===== config.mk =====
export PLATFORM = ihp-sg13g2
export DESIGN_NAME = multiport_regfile
export DESIGN_NICKNAME = d
export VERILOG_FILES = /design/src/rtl/regfile_pkg.sv /design/src/rtl/register.sv /design/src/rtl/multiport_regfile.sv
export SDC_FILE = /design/constraint.sdc
export NUM_CORES = 2
export LEC_CHECK = 0
export ABC_AREA = 1
export BUFFER_PORTS_ARGS = -buffer_cell sg13g2_buf_2
export CAP_MARGIN = 10
export CORE_ASPECT_RATIO = 1.4
export CORE_UTILIZATION = 45
export CTS_CLUSTER_DIAMETER = 200
export DETAILED_ROUTE_END_ITERATION = 10
export PLACE_DENSITY = 0.72
export SLEW_MARGIN = 5
export SYNTH_ARGS = -nofsm -noshare
export SYNTH_HDL_FRONTEND = slang
export SYNTH_HIERARCHICAL = 1
export SYNTH_SLANG_ARGS = --single-unit

===== constraint.sdc =====
create_clock -name clk -period 1.8 [get_ports clk]
set_input_delay 0.18 -clock clk [delete_from_list [all_inputs] [get_ports clk]]
set_output_delay 0.18 -clock clk [all_outputs]
set_load 0.02 [all_outputs]

===== src/rtl/regfile_pkg.sv =====
// rtl/regfile_pkg.sv - shared register-file constants and typedefs for pipeline stages
package regfile_pkg;

    localparam int REG_ADDR_W   = 5;
    localparam int XLEN         = 32;
    localparam int ZERO_REG_IDX = 0;

    typedef logic [REG_ADDR_W-1:0] reg_addr_t;
    typedef logic [XLEN-1:0]       xlen_t;

endpackage


===== src/rtl/register.sv =====
// rtl/register.sv - single storage word with load enable and asynchronous clear
module register
    import regfile_pkg::*;
#(
    parameter int WIDTH = XLEN
) (
    input  logic             rst,
    input  logic             clk,
    input  logic             wenable,
    input  logic [WIDTH-1:0] din,
    output logic [WIDTH-1:0] dout
);

    always_ff @(posedge clk or posedge rst) begin
        if (rst) begin
            dout <= '0;
        end else if (wenable) begin
            dout <= din;
        end
    end

endmodule


===== src/rtl/multiport_regfile.sv =====
// rtl/multiport_regfile.sv - multi-port register file with write priority, bypass and busy scoreboard
module multiport_regfile
    import regfile_pkg::*;
#(
    parameter int N        = REG_ADDR_W,
    parameter int WIDTH    = XLEN,
    parameter int NREAD    = 2,
    parameter int NWRITE   = 1,
    parameter bit BYPASS   = 1'b1,
    parameter bit ZERO_REG = 1'b1
) (
    input  logic                          clk,
    input  logic                          rst,
    input  logic [NWRITE-1:0]             wenable,
    input  logic [NWRITE-1:0][N-1:0]      reg_in,
    input  logic [NWRITE-1:0][WIDTH-1:0]  din,
    input  logic [NREAD-1:0][N-1:0]       raddr,
    output logic [NREAD-1:0][WIDTH-1:0]   rdata,
    output logic [NREAD-1:0]              rbusy,
    input  logic                          busy_set,
    input  logic [N-1:0]                  busy_reg,
    output logic [(2**N)-1:0]             busy_vec
);

    localparam int NREG = 1 << N;

    logic [NREG-1:0]  whit;
    logic [WIDTH-1:0] wsel   [NREG];
    logic [WIDTH-1:0] stored [NREG];
    logic [NREG-1:0]  busy_q;
    logic [NREG-1:0]  busy_d;

    genvar g;
    generate
        for (g = 0; g < NREG; g++) begin : g_word
            logic             hit;
            logic [WIDTH-1:0] data;

            // Later ports overwrite earlier matches, so the highest-indexed port wins.
            always_comb begin
                hit  = 1'b0;
                data = '0;
                for (int p = 0; p < NWRITE; p++) begin
                    if (wenable[p] && (reg_in[p] == N'(g))) begin
                        hit  = 1'b1;
                        data = din[p];
                    end
                end
                if (ZERO_REG && (g == ZERO_REG_IDX)) begin
                    hit = 1'b0;
                end
            end

            assign whit[g] = hit;
            assign wsel[g] = data;

            register #(
                .WIDTH (WIDTH)
            ) u_reg (
                .rst     (rst),
                .clk     (clk),
                .wenable (hit),
                .din     (data),
                .dout    (stored[g])
            );
        end
    endgenerate

    genvar i;
    generate
        for (i = 0; i < NREAD; i++) begin : g_read
            logic [WIDTH-1:0] rd;
            logic             rb;

            always_comb begin
                rd = stored[raddr[i]];
                rb = busy_q[raddr[i]];
                if (BYPASS && whit[raddr[i]]) begin
                    rd = wsel[raddr[i]];
                    rb = 1'b0;
                end
                if (ZERO_REG && (raddr[i] == N'(ZERO_REG_IDX))) begin
                    rd = '0;
                    rb = 1'b0;
                end
                // Bypass paths would otherwise leak din while the file is held in reset.
                if (rst) begin
                    rd = '0;
                    rb = 1'b0;
                end
            end

            assign rdata[i] = rd;
            assign rbusy[i] = rb;
        end
    endgenerate

    // Retiring writes clear first; a new producer marked the same cycle takes precedence.
    always_comb begin
        busy_d = busy_q & ~whit;
        if (busy_set && !(ZERO_REG && (busy_reg == N'(ZERO_REG_IDX)))) begin
            busy_d[busy_reg] = 1'b1;
        end
    end

    always_ff @(posedge clk or posedge rst) begin
        if (rst) begin
            busy_q <= '0;
        end else begin
            busy_q <= busy_d;
        end
    end

    assign busy_vec = busy_q;

endmodule


Word-level counts from Yosys, hierarchy flattened
Cells that the tools add are included.
{ "totals": {"ff_bits": 1024, "in_bits": 56, "out_inout_bits": 98, "word_cells": 211} }
{ "classes": {"mux": 98, "n_lt_le_gt_ge": 6, "bitwise": 5, "n_reduce_logical": 39, "n_eq_ne": 31} }
{ "ops": {"columns": ["op", "count"], "rows": [
  ["$mux 32", 47],
  ["$bmux 32 s5", 4],
  ["$eq 5x5->1 const B", 16],
  ["$mux 1", 42],
  ["$eq 5x4->1 const B", 8],
  ["$logic_and 1x1->1", 34],
  ["$and 32x32->32", 1],
  ["$not 32->32", 1],
  ["$or 32x32->32", 1],
  ["$bmux 1 s5", 4],
  ["$eq 5x3->1 const B", 4],
  ["$logic_not 5->1", 4],
  ["$lt 5x6->1 const B", 3],
  ["$ge 6x6->1 const B", 2],
  ["$not 5->6", 2],
  ["$eq 5x2->1 const B", 2],
  ["$demux 1 s5", 1],
  ["$eq 5x1->1 const B", 1],
  ["$ge 5x1->1 const B", 1],
  ["$logic_not 1->1", 1]
]} }

Logic depth before layout (Yosys ltp)
{ "depth": {"word_depth": 9, "mapped_depth": 22, "depth_no_buf": 17} }

Modules after synthesis
Netlist, hierarchy kept.
{ "modules_own_cells": {"columns": ["mod", "n_inst", "seq_area_each_um2", "cells_each", "area_per_inst_um2"], "rows": [
  ["register", 32, 1567.6, 137, 2774.2],
  ["multiport_regfile", 1, 1567.6, 5994, 52469.7]
]} }

Worst setup path after synthesis
No wires, ideal clock.
{ "synth_timing": {"path_kind": "input to output", "from": "input port reg_in[1] (netlist name)", "to": "output port rdata[63] (netlist name)", "slack_ns": 0.048, "path_buffers": 4, "stages": 16, "required_time_ns": 1.620, "arrival_ns": 1.572, "cell_sequence": "buf_8 > nand2_2 > nor3_2 > inv_2 > buf_4 > nand2_1 > nand3_1 > o21ai_1 > a21oi_2 > nand2_1 > nand2_2 > nand2_2 > buf_8 > buf_8 > nor2_1 > nor3_1"} }
{ "synth_lines": {"columns": ["element", "line", "source"], "rows": [
  ["start, declared", "multiport_regfile.sv:15", "input logic [NWRITE-1:0][N-1:0] reg_in,"],
  ["end, declared", "multiport_regfile.sv:18", "output logic [NREAD-1:0][WIDTH-1:0] rdata,"]
]} }

==> impl_metrics.csv <==
group,metric,value,unit
route,initialDrtViolationCount,11900,
global_routing,grt_pass1_wl,727000,um
worst_setup_path,crit_buf_inv,8,
synth,ys_types,39,
run,drv_cap,0,
route,routedWlPerCell,42.4,um
clocking,tritoncts,"built",
clocking,cts.htree.levels,5,
worst_setup_path,crit_path_top_delay_cell,"o21ai_1",
min_path,hold_depth,6,
route,ant_nets,0,
power_and_ir_drop,p_sw,13.1,mW
worst_setup_path,cp_common_cell,"buf_8",
timing,period_share,133,%
worst_setup_path,startpoint_type,"input pin",
floorplan,start_util,45.2,%
power_and_ir_drop,power_density,367,nW/um^2
placement,place_ws,-1.26,ns
clocking,clk_pin_slew,0.02,ns
power_and_ir_drop,clkPwrFrac,36.4,%
floorplan,fp.dieArea,355000,um^2
route,metal4_length,140000,um
timing,tightest_slew,0.614,ns
timing,hold_slack,0.189,ns
placement,hpwl,438000,um
worst_setup_path,cp_max_fo,8,
floorplan,die_h,698,um
synth,synth_fp_nets,10400,
synth,synthCells,10400,
route,wl_metal3,180000,um
power_and_ir_drop,seq_power_share,51.3,%
clocking,cts_buffers,181,
global_routing,globalRouteTotalUtil,18.8,%
clocking,cts_root_buf,"buf_16",
power_and_ir_drop,power.share.combinational,12.3,%
final_layout,nets,12700,
timing,relSlewSlack,75.5,%
worst_setup_path,arrival,2.22,ns
timing,finClkSkew,0,ns
timing,drv_fanout,1,
synth,yosys-top-cells-area,"dfrbpq_1 37%, nand2_2 15%, nand2_1 7.9%",
synth,synthesis.area,141000,um^2
timing,grt_setup_unrepaired,"true",
outcome,violations,"fanout limit, setup timing",
timing,final_max_slew_viol_count,0,
timing,hold_viol,0,
clocking,insertion_delay,0.44,ns
synth,syn_area_per_cell,13.6,um^2
clocking,cts.sinks,1056,
timing,finalCriticalPeriod,2.40,ns
worst_setup_path,cp_cell_sequence,"buf_2, nor2_2, nand2_2, nor2_1, buf_8, inv_1, buf_2, buf_1, buf_4, nor2_1, o21ai_1, o21ai_1, a21o_1, nor3_2, nor2b_2, buf_8, buf_8",
final_layout,most-common-layout-cells,"2011 x nand2_2, 1617 x buf_1, 1465 x nand2_1",
global_routing,grt-ovfl-total,0,
worst_setup_path,crit_cells,17,
power_and_ir_drop,p_int,50.0,mW
timing,setup_viol,78,
final_layout,area_delta_synth_final,21.8,%
route,vias_per_cell,7.20,
worst_setup_path,reg2regPathDepth,3,
placement,portBuffers,153,
worst_setup_path,crit_type,"input pin to output pin",
power_and_ir_drop,p_sw_share,20.8,%
worst_setup_path,ff2ff_setup_slack,0.92,ns
worst_setup_path,crit_family,"buffers and inverters",
route,dr.pass1.iters,8,
synth,seq_area_frac_synth,36.6,%
min_path,min_path_type,"input pin to register",
timing,fmax,417,MHz
route,drt_wl_total,535000,um
route,vias,90800,
floorplan,dieWidth,509,um
global_routing,grt_pass1_vias,80500,
floorplan,core_area,313000,um^2
final_layout,drive_gt1_share,32.7,%
outcome,status,"finished, violations left",
floorplan,nWellTaps,0,
timing,layout_setup_ws,-0.601,ns
synth,synth_seq_cells,1056,
floorplan,fp-row-count,175,
worst_setup_path,max_stage_delay,0.20,ns
power_and_ir_drop,p_leak,10200,nW
global_routing,antenna_found_initial,2,
synth,ys.warnings.count,35,
synth,synth.largest_area_cell,"dfrbpq_1",
worst_setup_path,end_kind,"output pin",
route,wl_metal2,208000,um
power_and_ir_drop,vdd_drop_max,12.4,mV
synth,synth_top_area_share,36.6,%
final_layout,layout_commonest_cell,"nand2_2",
route,post-route-drc-count,0,
synth,synth_flop_cell,"dfrbpq_1",
global_routing,grt_max_degree,34,
worst_setup_path,required,1.62,ns
clocking,cts_buffer_depth,4,
floorplan,pin_count,154,
placement,place_congestion,0.731,
[flip-flops by register name (all words and copies together) (netlist names)]
| signal | cells |
|---|---|
| busy_vec | 32 |
| g_word.u_reg/dout | 1024 |
[cell families (layout without fill, tap and decap cells)]
| logic type | count (synthesis) | in the layout | synth area share, % |
|---|---|---|---|
| flops | 1056 | 1056 | 36.6 |
| buf+inv | 1564 | 3799 | 13.5 |
| compound gates | 2297 | 2297 | 15.6 |
| other cells | 1 | 3 | 0.00514 |
| mux | 8 | 8 | 0.103 |
| simple gates | 5452 | 5452 | 34.1 |
[layout make-up]
| class | instances | area, um^2 |
|---|---|---|
| clock buffers | 185 | 8390 |
| inverters | 613 | 4580 |
| flip-flops and latches | 1056 | 51900 |
| fillers | 17100 | 141000 |
| repair buffers | 3001 | 34900 |
| multi-input cells | 7757 | 72200 |
| diodes | 2 | 10.9 |
| tie cells | 1 | 7.26 |
[worst register-to-register path, stage by stage, from the launching register on]
cell           delay, ns
dfrbpq_1            0.25
nand2_1             0.08
o21ai_1             0.05
dlygate4sd3_1       0.38
[metal layers]
metal / track usage, % / vias up / share of wire, %
Metal3: 22.9 / 9521 / 34
Metal2: 42.2 / 41700 / 39
Metal1: - / 38800 / -
Metal5: 0.336 / - / 1.4
Metal4: 12.7 / 826 / 26
[metrics by stage]
stage | TNS (ns) | utilization [%] | cell area [um^2] | power [mW] | std cells
after global routing | -36.34 | 55.0 | 172000 | 64.0 | 12600
after global placement | -180.43 | 50.2 | 157000 | 39.2 | 12300
after floorplan | 0 | - | 141000 | 35.6 | 10400
after CTS | -25.70 | 54.4 | 170000 | 62.3 | 12600
after detailed placement | -219.79 | 50.2 | 157000 | 39.4 | 12300
final | -31.56 | 55.0 | 172000 | 63.1 | 12600
[final timing paths]
path / end / startpoint
setup / recovery: rdata[1] / reg_in[0]
hold / removal: g_word[1].u_reg/dout[16] / din[16]
setup reg to reg: busy_vec[19] / busy_vec[19]
hold reg to reg: busy_vec[0] / busy_vec[0]
max in group asynchronous: g_word[17].u_reg/dout[31] / rst
min in group asynchronous: g_word[8].u_reg/dout[16] / rst
[power groups by stage]
stage | registers (mW) | logic (mW) | clock network (mW)
after floorplan | 32.6 | 2.95 | 0
after global placement | 32.6 | 6.61 | 0
after detailed placement | 32.6 | 6.71 | 0
after CTS | 32.4 | 7.23 | 22.7
after global routing | 32.4 | 7.98 | 23.6
final | 32.4 | 7.76 | 23.0
[synth_stat cells (2+ instances only)]
cell and instances:
and3_1 3, nor2b_1 59, nand4_1 39, inv_1 563, nor2_2 17, buf_4 50, inv_16 32, mux2_1 8
o21ai_1 880, nor2b_2 3, nor3_2 10, inv_4 7, inv_2 9, or2_1 6, a221oi_1 50, inv_8 2
a21oi_2 6, nand3_1 312, a21o_1 119, a21oi_1 978, nor3_1 92, buf_8 123, a22oi_1 264, nand2b_1 143
dfrbpq_1 1056, buf_2 289, nand2_1 1536, buf_16 130, nand2_2 1940, nor4_1 32, and2_1 14, nor2_1 1241
buf_1 359
[repair_timing]
item	4_1_cts	5_1_grt
cloned	0	0
pin swaps	337	177
hold endpoints to repair	30	0
endpoints found under the setup margin	75	66
resized for setup	753	231
hold buffers	13	0
setup buffers	139	75
No activity file was read; power rests on OpenSTA's default activity.
